<file path="src/rtl/shift_sub_divider.sv">
// Sequential restoring divider: 2W-bit dividend / W-bit divisor -> W-bit quotient and remainder.
// Optional DIV_OVF_CHECK_EN: flag quotient overflow (incl. D==0) on capture and finish in one cycle.

package q_8_39_pkg;
  localparam int unsigned data_width = 4;
endpackage

module shift_sub_divider #(
  parameter int unsigned DATA_WIDTH = q_8_39_pkg::data_width
) (
  input  logic                      clk,
  input  logic                      rst,
  input  logic                      start,
  input  logic [2*DATA_WIDTH-1:0]   N,
  input  logic [DATA_WIDTH-1:0]     D,
  output logic                      rdy,
  output logic [DATA_WIDTH-1:0]     Q,
  output logic [DATA_WIDTH-1:0]     R,
  output logic                      ovf
);

  localparam int unsigned W  = DATA_WIDTH;
  localparam int unsigned CW = $clog2(W + 1);

  typedef enum logic [1:0] {
    S_IDLE = 2'd0,
    S_RUN  = 2'd1
  } state_e;

  state_e          state_q, state_d;
  logic [W:0]      rem_q, rem_d;
  logic [W-1:0]    quo_q, quo_d;
  logic [W-1:0]    dsr_q, dsr_d;
  logic [CW-1:0]   cnt_q, cnt_d;
  logic            rdy_q, rdy_d;
  logic [W-1:0]    quot_out_q, quot_out_d;
  logic [W-1:0]    rmd_out_q, rmd_out_d;
  logic            ovf_q, ovf_d;

  logic [W+1:0]    rem_sh;
  logic [W+1:0]    trial;
  logic [W-1:0]    quo_sh;

  // One restoring step: shift {rem,quo} left, trial-subtract the divisor.
  assign rem_sh = {rem_q, quo_q[W-1]};
  assign trial  = rem_sh - {2'b00, dsr_q};
  assign quo_sh = {quo_q[W-2:0], ~trial[W+1]};

  always_comb begin
    state_d    = state_q;
    rem_d      = rem_q;
    quo_d      = quo_q;
    dsr_d      = dsr_q;
    cnt_d      = cnt_q;
    rdy_d      = rdy_q;
    quot_out_d = quot_out_q;
    rmd_out_d  = rmd_out_q;
    ovf_d      = ovf_q;

    case (state_q)
      S_IDLE: begin
`ifdef DIV_OVF_CHECK_EN
        // rdy low while idle marks the single-cycle overflow completion.
        if (!rdy_q) begin
          quot_out_d = '1;
          rmd_out_d  = '0;
          ovf_d      = 1'b1;
          rdy_d      = 1'b1;
        end else
`endif
        if (start) begin
          rem_d = {1'b0, N[2*W-1:W]};
          quo_d = N[W-1:0];
          dsr_d = D;
          cnt_d = CW'(W);
          rdy_d = 1'b0;
`ifdef DIV_OVF_CHECK_EN
          state_d = (N[2*W-1:W] >= D) ? S_IDLE : S_RUN;
`else
          state_d = S_RUN;
`endif
        end
      end

      S_RUN: begin
        rem_d = trial[W+1] ? rem_sh[W:0] : trial[W:0];
        quo_d = quo_sh;
        cnt_d = cnt_q - CW'(1);
        if (cnt_q == CW'(1)) begin
          quot_out_d = quo_sh;
          rmd_out_d  = trial[W+1] ? rem_sh[W-1:0] : trial[W-1:0];
          ovf_d      = 1'b0;
          rdy_d      = 1'b1;
          state_d    = S_IDLE;
        end
      end

      default: begin
        state_d = S_IDLE;
        rdy_d   = 1'b1;
      end
    endcase
  end

  always_ff @(posedge clk or posedge rst) begin
    if (rst) begin
      state_q    <= S_IDLE;
      rem_q      <= '0;
      quo_q      <= '0;
      dsr_q      <= '0;
      cnt_q      <= '0;
      rdy_q      <= 1'b1;
      quot_out_q <= '0;
      rmd_out_q  <= '0;
      ovf_q      <= 1'b0;
    end else begin
      state_q    <= state_d;
      rem_q      <= rem_d;
      quo_q      <= quo_d;
      dsr_q      <= dsr_d;
      cnt_q      <= cnt_d;
      rdy_q      <= rdy_d;
      quot_out_q <= quot_out_d;
      rmd_out_q  <= rmd_out_d;
      ovf_q      <= ovf_d;
    end
  end

  assign rdy = rdy_q;
  assign Q   = quot_out_q;
  assign R   = rmd_out_q;
  assign ovf = ovf_q;

endmodule

</file>
<file path="config.mk">
export PLATFORM = ihp-sg13g2
export DESIGN_NAME = shift_sub_divider
export DESIGN_NICKNAME = d
export VERILOG_FILES = /design/src/rtl/shift_sub_divider.sv
export SDC_FILE = /design/constraint.sdc
export NUM_CORES = 1
export LEC_CHECK = 0
export BUFFER_PORTS_ARGS = -buffer_cell sg13g2_buf_1
export CAP_MARGIN = 0
export CORE_MARGIN = 22
export CORE_UTILIZATION = 45
export CTS_CLUSTER_DIAMETER = 40
export DETAILED_ROUTE_END_ITERATION = 16
export PLACE_DENSITY_LB_ADDON = 0.3
export SLEW_MARGIN = 25
export SYNTH_ARGS = -nofsm -noshare
export SYNTH_HDL_FRONTEND = slang
export SYNTH_SLANG_ARGS = --single-unit
</file>
<file path="constraint.sdc">
create_clock -name clk -period 1.27 [get_ports clk]
set_input_delay 0.254 -clock clk [delete_from_list [all_inputs] [get_ports clk]]
set_output_delay 0.254 -clock clk [all_outputs]
set_load 0.005 [all_outputs]
</file>
==> results of run 1 <==
sequential cells by signal, summed over array words and instances (netlist names):
| register | cells |
|---|---|
| Q | 4 |
| R | 4 |
| cnt_q | 3 |
| dsr_q | 4 |
| quo_q | 4 |
| rdy | 1 |
| rem_q | 5 |
| state_q | 1 |
layout make-up:
| cell class | instances | area share [%] |
|---|---|---|
| Clock buffer | 6 | 2.37 |
| Clock inverter | 2 | 0.324 |
| Inverter | 12 | 1.94 |
| Multi-Input combinational cell | 132 | 41.6 |
| Sequential cell | 26 | 38.1 |
| Tie cell | 1 | 0.216 |
| Timing Repair Buffer | 70 | 15.5 |
cell usage in the layout, fill, tap and decap left out, types with 4 or more instances in the layout:
master / n
dfrbpq_1: 22
inv_1: 14
nor2b_1: 7
mux2_1: 10
dfrbpq_2: 4
a221oi_1: 5
nand2_1: 25
nor3_1: 7
o21ai_1: 21
nor4_2: 4
buf_4: 5
buf_2: 7
xnor2_1: 4
nand3_1: 4
a21oi_1: 9
a21o_1: 6
nor2_1: 10
buf_1: 64
worst max-delay path, stage by stage (launching register included):
cell,delay [ns]
dfrbpq_2,0.20
nand3b_1,0.09
buf_1,0.09
buf_1,0.07
nand2_1,0.08
a221oi_1,0.21
buf_1,0.16
nor4_2,0.06
nor4_2,0.16
mux2_1,0.13
power by group through the flow:
stage	clock, W	combinational [W]	sequential [W]
floorplan	0	0.00114	0.00188
global placement	0	0.00160	0.00188
detailed placement	0	0.00165	0.00190
CTS	0.000356	0.00173	0.00189
global route	0.000384	0.00198	0.00192
finish	0.000347	0.00179	0.00188
logic make-up after synthesis:
family,count (synthesis),share of synthesized area [%]
buffers and inverters,22,5.95
multiplexers,10,6.47
flip-flops,26,45.4
XOR/XNOR,4,2.07
AND/OR/NAND/NOR,75,24.1
other,1,0.259
AO/OA/AOI/OAI,43,15.7
through the flow:
step	util [%]	std cells
floorplan	-	181
global placement	53.7	236
detailed placement	53.7	236
CTS	56.2	247
global route	56.5	249
finish	56.5	249
routing by layer:
| metal | global-route usage (%) | share of wire (%) | up-vias |
|---|---|---|---|
| Metal3 | 7.42 | 40 | 43 |
| Metal4 | 0.0923 | 3.2 | 0 |
| Metal1 | - | - | 782 |
| Metal5 | 0 | 0 | - |
| Metal2 | 14.4 | 57 | 662 |
final timing paths:
| kind | from | end | slack [ns] | depth (start not counted) |
|---|---|---|---|---|
| min in group asynchronous | rst | cnt_q[0] | 0.36 | 2 |
| max in group asynchronous | rst | rem_q[3] | 0.60 | 4 |
| max | quo_q[3] | rem_q[2] | -0.11 | 9 |
| min | D[3] | dsr_q[3] | 0.20 | 3 |
| max reg2reg | quo_q[3] | rem_q[2] | -0.11 | 9 |
| min reg2reg | Q[0] | Q[0] | 0.29 | 2 |
what timing repair did:
action                                  4_1_cts  5_1_grt
pin swaps                                    12        8
setup buffers                                 4        3
gates cloned                                  0        0
gates resized for setup                       5        2
endpoints found under the setup margin        9       11
==> results.sh, run 1 <==
export IMPL_grt_overflow_total=0
export IMPL_metal2Wirelength_um=3230
export IMPL_status="finished, violations left"
export IMPL_preCtsSetupSlack_ns=-0.119
export IMPL_tns_ns=-0.689
export IMPL_ys_ff_latch=26
export IMPL_area_growth_pct=19.9
export IMPL_syn_num_nets=196
export IMPL_timing_fmax_mhz=727
export IMPL_power_total_w=0.00402
export IMPL_synth_common_cells="26 x dfrbpq_1, 26 x nand2_1, 21 x o21ai_1"
export IMPL_synth_flop_cell="dfrbpq_1"
export IMPL_hpwl_um=4360
export IMPL_failed_checks="setup timing"
export IMPL_cts_path_max_buffers=2
export IMPL_io_buffer_count=23
export IMPL_ctsHoldBuffers=0
export IMPL_first_pass_iters=4
export IMPL_vias_per_cell=5.97
export IMPL_num_rows=20
export IMPL_avgSynthCellArea_um2=15.5
export IMPL_die_h_um=123
export IMPL_multi_input_area_mm2=0.00140
export IMPL_nWellTaps=0
export IMPL_end_kind="flip-flop"
export IMPL_relSlewSlack_pct=90.5
export IMPL_route_detailed_drc=0
export IMPL_synth_area_mm2=0.00281
export IMPL_hold_violations=0
export IMPL_grt_use_total_pct=5.24
export IMPL_globalplace_congestion=0.498
export IMPL_syn_inst=181
export IMPL_synth_warnings=1
export IMPL_ir_drop_v=0.00896
export IMPL_core_area_mm2=0.00595
export IMPL_io_pins=25
export IMPL_p_leak_nw=175
export IMPL_skew_ns=0.0107
export IMPL_synthTopCellsByArea="dfrbpq_1 45%, o21ai_1 6.8%, nand2_1 6.7%"
export IMPL_seq_area_frac_synth_pct=45.4
export IMPL_layout_min_cycle_time_ns=1.38
export IMPL_wl_per_cell_um=22.8
export IMPL_grt_pass1_wl_um=9050
export IMPL_fin_nets=263
export IMPL_path_class="flip-flop to flip-flop"
export IMPL_cp_max_fo=3
export IMPL_synth_top_cell_area_share_pct=45.4
export IMPL_yosysTopAreaCell="dfrbpq_1"
export IMPL_antenna_cells=0
export IMPL_cp_arrival_ns=1.45
export IMPL_p_per_area_mw_per_mm2=1200
export IMPL_rsz0062_at_grt="yes"
export IMPL_cts_sinks=26
export IMPL_switchingPower_w=0.00133
export IMPL_wirelength_um=5670
export IMPL_drv_cap=0
export IMPL_worst_pin_slew_ns=0.237
export IMPL_startpoint_type="flip-flop"
export IMPL_drive_gt1_share_pct=10.4
export IMPL_ant_nets=0
export IMPL_min_period_over_period_pct=108
export IMPL_grt_max_degree=9
export IMPL_htree_levels=2
export IMPL_comb_power_share_pct=44.5
export IMPL_placed_cell_area_mm2=0.00320
export IMPL_p_sw_share_pct=32.9
export IMPL_setup_violations_final=10
export IMPL_p_clk_share_pct=8.6
export IMPL_whs_ns=0.202
export IMPL_antenna_found_initial=0
export IMPL_clk_latency_ns=0.20
export IMPL_dr_wl_metal3_um=2260
export IMPL_drv_slew=0
export IMPL_final_area_mm2=0.00336
export IMPL_vias=1487
export IMPL_intPower_w=0.00270
export IMPL_path_clk_slew_ns=0.05
export IMPL_required_ns=1.34
export IMPL_seq_area_mm2=0.00128
export IMPL_hold_class="input pin to flip-flop"
export IMPL_fin_ws_ns=-0.105
export IMPL_fillers=345
export IMPL_numCtsBuffers=5
export IMPL_wl_metal4_um=179
export IMPL_die_area_mm2=0.0151
export IMPL_power_frac_seq_pct=46.8
export IMPL_cts_tree="built"
export IMPL_drv_fanout=0
export IMPL_grt_pass1_vias=1455
export IMPL_die_width_um=123
export IMPL_drt_iter0_drc=120
export IMPL_initial_core_util_pct=47.1
export IMPL_clockRootBuffer="buf_4"
export IMPL_synth_distinct_cells=27
Power figures use the tool's default switching activity.
==> inputs of run 2 (changes only) <==
--- a/config.mk
+++ b/config.mk
@@ -9,6 +9,7 @@
 export CAP_MARGIN = 0
 export CORE_MARGIN = 22
 export CORE_UTILIZATION = 45
+export CTS_BUF_LIST = sg13g2_buf_8
 export CTS_CLUSTER_DIAMETER = 40
 export DETAILED_ROUTE_END_ITERATION = 16
 export PLACE_DENSITY_LB_ADDON = 0.3
==> run 2 against run 1 <==
  * The run still ends with setup timing unresolved
  * Flip-flop and latch count did not move
  * Final area up 2.0%
  * Final cell count grew 0.40%
  * Utilization up 1.1 points
  * Critical path type unchanged
  * Critical endpoint is now R[1]
  * Highest routed layer unchanged
==> results.sh, run 2 (synthesis gave the netlist of run 1 again) <==
export IMPL_cts_path_max_buffers=2
export IMPL_hold_class="input pin to flip-flop"
export IMPL_htree_levels=2
export IMPL_ctsHoldBuffers=0
export IMPL_fin_ws_ns=-0.0935
export IMPL_comb_power_share_pct=43.3
export IMPL_clockRootBuffer="buf_8"
export IMPL_drv_cap=0
export IMPL_r2r_setup_slack_ns=-0.09
export IMPL_multi_input_area_mm2=0.00141
export IMPL_intPower_w=0.00286
export IMPL_status="finished, violations left"
export IMPL_placed_cell_area_mm2=0.00320
export IMPL_layout_min_cycle_time_ns=1.36
export IMPL_largest_register="rem_q"
export IMPL_die_area_mm2=0.0151
export IMPL_die_h_um=123
export IMPL_fillers=339
export IMPL_cp_arrival_ns=1.37
export IMPL_vias_per_cell=6.05
export IMPL_ant_nets=0
export IMPL_rsz0062_at_grt="yes"
export IMPL_grt_use_total_pct=5.22
export IMPL_cp_max_fo=5
export IMPL_area_growth_pct=22.3
export IMPL_grt_max_degree=9
export IMPL_failed_checks="setup timing"
export IMPL_p_clk_share_pct=11.9
export IMPL_antenna_cells=0
export IMPL_numCtsBuffers=5
export IMPL_cts_tree="built"
export IMPL_hpwl_um=4360
export IMPL_p_sw_share_pct=32.1
export IMPL_grt_overflow_total=0
export IMPL_die_width_um=123
export IMPL_wl_per_cell_um=22.5
export IMPL_final_area_mm2=0.00343
export IMPL_switchingPower_w=0.00136
export IMPL_core_area_mm2=0.00595
export IMPL_skew_ns=0.00515
export IMPL_wirelength_um=5630
export IMPL_tns_ns=-0.503
export IMPL_worst_pin_slew_ns=0.238
export IMPL_grt_pass1_vias=1457
export IMPL_largest_reg_flops=5
export IMPL_io_buffer_count=23
export IMPL_setup_violations_final=11
export IMPL_first_pass_iters=4
export IMPL_path_clk_slew_ns=0.03
export IMPL_route_detailed_drc=0
export IMPL_drv_fanout=0
export IMPL_drv_slew=0
export IMPL_antenna_found_initial=0
export IMPL_grt_pass1_wl_um=9020
export IMPL_relSlewSlack_pct=90.5
export IMPL_end_kind="flip-flop"
export IMPL_drive_gt1_share_pct=12.0
export IMPL_drt_iter0_drc=99
export IMPL_min_period_over_period_pct=107
export IMPL_cts_sinks=26
export IMPL_layout_common_cells="63 x buf_1, 24 x nand2_1, 22 x dfrbpq_1, 21 x o21ai_1, 15 x inv_1"
export IMPL_p_per_area_mw_per_mm2=1230
export IMPL_clk_latency_ns=0.14
export IMPL_p_leak_nw=173
export IMPL_io_pins=25
export IMPL_timing_fmax_mhz=733
export IMPL_required_ns=1.28
export IMPL_initial_core_util_pct=47.1
export IMPL_hold_violations=0
export IMPL_fin_nets=264
export IMPL_mostFrequentLayoutCell="buf_1"
export IMPL_globalplace_congestion=0.498
export IMPL_num_rows=20
export IMPL_nWellTaps=0
export IMPL_vias=1513
export IMPL_ir_drop_v=0.00952
export IMPL_power_frac_seq_pct=44.8
export IMPL_path_class="flip-flop to flip-flop"
export IMPL_final_util_pct=57.7
export IMPL_startpoint_type="flip-flop"
export IMPL_seq_area_mm2=0.00128
## run 2: cell count changes in the layout (fill, tap and decap cells not counted), sizes merged
| cell | delta |
|---|---|
| inv | +1 |
## run 2: power by group through the flow
stage	clock network (W)	logic [W]	registers, W
global route	0.000545	0.00202	0.00193
global placement	0	0.00160	0.00188
floorplan	0	0.00114	0.00188
finish	0.000502	0.00183	0.00189
CTS	0.000517	0.00174	0.00189
detailed placement	0	0.00165	0.00190
## run 2: cell type report
cell class	count	area share, %
tie cells	1	0.212
inverters	12	1.90
repair buffers	71	15.4
clock buffers	5	3.44
clock inverters	3	0.476
flip-flops and latches	26	37.3
multi-input cells	132	41.2
## run 2: worst max-delay path, cell delays in order, from the launching register on
cell      delay, ns
dfrbpq_2       0.18
nand3b_1       0.13
a221oi_1       0.21
a221oi_1       0.16
o21ai_1        0.19
buf_2          0.15
a21o_1         0.11
nand4_1        0.09
## run 2: stage by stage
stage | setup slack [ns] | total power, W | std cells | hold WS (ns)
after floorplan | -0.00871 | 0.00302 | 181 | 0.270
after global placement | -0.0308 | 0.00348 | 236 | 0.273
after detailed placement | -0.119 | 0.00355 | 236 | 0.277
after CTS | -0.0856 | 0.00415 | 247 | 0.255
after global routing | -0.225 | 0.00450 | 250 | 0.271
final | -0.0935 | 0.00422 | 250 | 0.265
## run 2: layer usage
metal | up-vias | global-route usage [%] | routed length, µm
Metal1 | 787 | - | -
Metal2 | 682 | 14.2 | 3130
Metal3 | 44 | 7.42 | 2270
Metal4 | 0 | 0.0923 | 224
Metal5 | - | 0 | 0
## run 2: worst paths after layout
check                           end  cells past startpoint  startpoint
max in group asynchronous  rem_q[3]                      4         rst
setup reg to reg               R[1]                      7    quo_q[3]
min in group asynchronous  cnt_q[0]                      2         rst
setup / recovery               R[1]                      7    quo_q[3]
hold / removal             dsr_q[3]                      3        D[3]
hold reg to reg                Q[0]                      2        Q[0]
## run 2: repair_timing
action,CTS,global route
gates resized for setup,6,5
setup buffers,4,4
endpoints found under the setup margin,9,11
hold endpoints to repair,0,0
pin swaps,13,7
==> inputs of run 3 (changes only) <==
--- a/config.mk
+++ b/config.mk
@@ -6,7 +6,6 @@
 export NUM_CORES = 1
 export LEC_CHECK = 0
 export BUFFER_PORTS_ARGS = -buffer_cell sg13g2_buf_1
-export CAP_MARGIN = 0
 export CORE_MARGIN = 22
 export CORE_UTILIZATION = 45
 export CTS_BUF_LIST = sg13g2_buf_8
==> constraint.sdc (replaced) <==
create_clock -name clk -period 1.27 [get_ports clk]
set_input_delay 0.0635 -clock clk [delete_from_list [all_inputs] [get_ports clk]]
set_output_delay 0.0635 -clock clk [all_outputs]
set_load 0.005 [all_outputs]
==> run 3 against run 2 <==
  * The flow still finishes with violations (setup timing)
  * Clock skew shrank 0.0013 ns
  * Non-clock buffer count shrank 2
  * Via count down 1.3%
  * Final cell count down 0.80%
  * Total power fell by 0.12%
  * Utilization is 0.55 points lower
  * Register-to-register slack gained 0.02 ns
  * Flip-flop and latch count stayed put
  * Clock power up 3%
  * Wire length grew 3.0%
  * Critical endpoint unchanged
==> results.sh, run 3 (synthesis gave the netlist of run 1 again) <==
export IMPL_globalplace_congestion=0.498
export IMPL_ant_nets=0
export IMPL_path_class="flip-flop to flip-flop"
export IMPL_htree_levels=2
export IMPL_cp_arrival_ns=1.36
export IMPL_relSlewSlack_pct=87.3
export IMPL_min_period_over_period_pct=106
export IMPL_wl_metal4_um=120
export IMPL_cts_path_max_buffers=2
export IMPL_cp_max_fo=5
export IMPL_clk_latency_ns=0.15
export IMPL_setup_violations_final=10
export IMPL_nWellTaps=0
export IMPL_fin_ws_ns=-0.0736
export IMPL_grt_pass1_wl_um=9360
export IMPL_drive_gt1_share_pct=10.5
export IMPL_hpwl_um=4460
export IMPL_route_detailed_drc=0
export IMPL_final_area_mm2=0.00340
export IMPL_path_clk_slew_ns=0.03
export IMPL_dr_wl_metal3_um=2320
export IMPL_layout_common_cells="63 x buf_1, 25 x nand2_1, 21 x dfrbpq_1, 21 x o21ai_1, 15 x inv_1"
export IMPL_layout_min_cycle_time_ns=1.34
export IMPL_drv_slew=0
export IMPL_fillers=350
export IMPL_num_rows=20
export IMPL_final_util_pct=57.1
export IMPL_die_area_mm2=0.0151
export IMPL_hold_violations=0
export IMPL_reg2regPathDepth=7
export IMPL_drv_cap=0
export IMPL_ctsHoldBuffers=0
export IMPL_placed_cell_area_mm2=0.00318
export IMPL_area_growth_pct=21.2
export IMPL_hold_class="input pin to flip-flop"
export IMPL_p_per_area_mw_per_mm2=1240
export IMPL_fin_nets=262
export IMPL_startpoint_type="flip-flop"
export IMPL_skew_ns=0.00389
export IMPL_holdPathStages=3
export IMPL_end_kind="flip-flop"
export IMPL_core_area_mm2=0.00595
export IMPL_io_pins=25
export IMPL_fin_cells=248
export IMPL_dp_cells=235
export IMPL_worst_pin_slew_ns=0.319
export IMPL_grt_use_total_pct=5.41
export IMPL_cts_sinks=26
export IMPL_initial_core_util_pct=47.1
export IMPL_largest_register="rem_q"
export IMPL_grt_pass1_vias=1512
export IMPL_status="finished, violations left"
export IMPL_timing_fmax_mhz=744
export IMPL_largest_reg_flops=5
export IMPL_rsz0062_at_grt="yes"
export IMPL_mostFrequentLayoutCell="buf_1"
export IMPL_ir_drop_v=0.00512
export IMPL_drt_iter0_drc=102
export IMPL_vias=1494
export IMPL_numCtsBuffers=5
export IMPL_failed_checks="setup timing"
export IMPL_vias_per_cell=6.02
export IMPL_io_buffer_count=23
export IMPL_die_width_um=123
export IMPL_drv_fanout=0
export IMPL_wl_per_cell_um=23.4
export IMPL_clockRootBuffer="buf_8"
export IMPL_die_h_um=123
export IMPL_grt_overflow_total=0
export IMPL_metal2Wirelength_um=3360
export IMPL_required_ns=1.29
export IMPL_grt_max_degree=9
export IMPL_power_total_w=0.00421
export IMPL_first_pass_iters=4
export IMPL_wirelength_um=5800
export IMPL_p_leak_nw=174
export IMPL_cts_tree="built"
export IMPL_antenna_cells=0
export IMPL_antenna_found_initial=0
-- run 3: cell types whose count changed in the layout (fill, tap and decap cells not counted), sizes merged --
cell	delta
buf	-2
-- run 3: where the power goes --
part           switching (W)  internal, W
Combinational       0.000944     0.000859
Clock               0.000220     0.000298
Sequential          0.000191      0.00170
Total                0.00135      0.00286
-- run 3: worst paths after layout --
| check | start | end | slack (ns) |
|---|---|---|---|
| hold / removal | D[3] | dsr_q[3] | 0.07 |
| setup reg to reg | dsr_q[0] | R[1] | -0.07 |
| setup / recovery | dsr_q[0] | R[1] | -0.07 |
| min in group asynchronous | rst | cnt_q[0] | 0.17 |
| max in group asynchronous | rst | dsr_q[0] | 0.76 |
| hold reg to reg | Q[0] | Q[0] | 0.29 |
-- run 3: layout make-up --
type / instances / area, µm² / share of cell area (%)
multi-input cells: 132 / 1400 / 41.1
flip-flops and latches: 26 / 1280 / 37.7
repair buffers: 69 / 512 / 15.1
clock buffers: 5 / 118 / 3.47
inverters: 12 / 65.3 / 1.92
clock inverters: 3 / 16.3 / 0.481
tie cells: 1 / 7.26 / 0.214
-- run 3: per-layer routing --
metal / track usage (%) / part of all wire, %
Metal2: 14.6 / 58
Metal4: 0 / 2.1
Metal5: 0 / 0
Metal3: 7.93 / 40
-- run 3: repair_timing --
item / 4_1_cts / 5_1_grt
setup buffers: 3 / 2
pin swaps: 12 / 4
endpoints found under the setup margin: 8 / 11
resized for setup: 7 / 6
-- run 3: worst max-delay path: stages, from the launching register on --
cell and delay [ns]:
dfrbpq_2 0.20, nand3b_1 0.13, a221oi_1 0.19, a221oi_1 0.17
o21ai_1 0.18, buf_2 0.15, a21o_1 0.11, nand4_1 0.08
-- run 3: per-stage QoR --
| stage | TNS, ns | hold WS, ns | worst slack [ns] |
|---|---|---|---|
| global route | -2.10 | 0.0743 | -0.238 |
| global placement | -0.0605 | 0.222 | -0.0261 |
| CTS | -0.185 | 0.0663 | -0.0531 |
| finish | -0.420 | 0.0732 | -0.0736 |
| detailed placement | -0.239 | 0.225 | -0.0730 |
| floorplan | -0.00871 | 0.159 | -0.00871 |
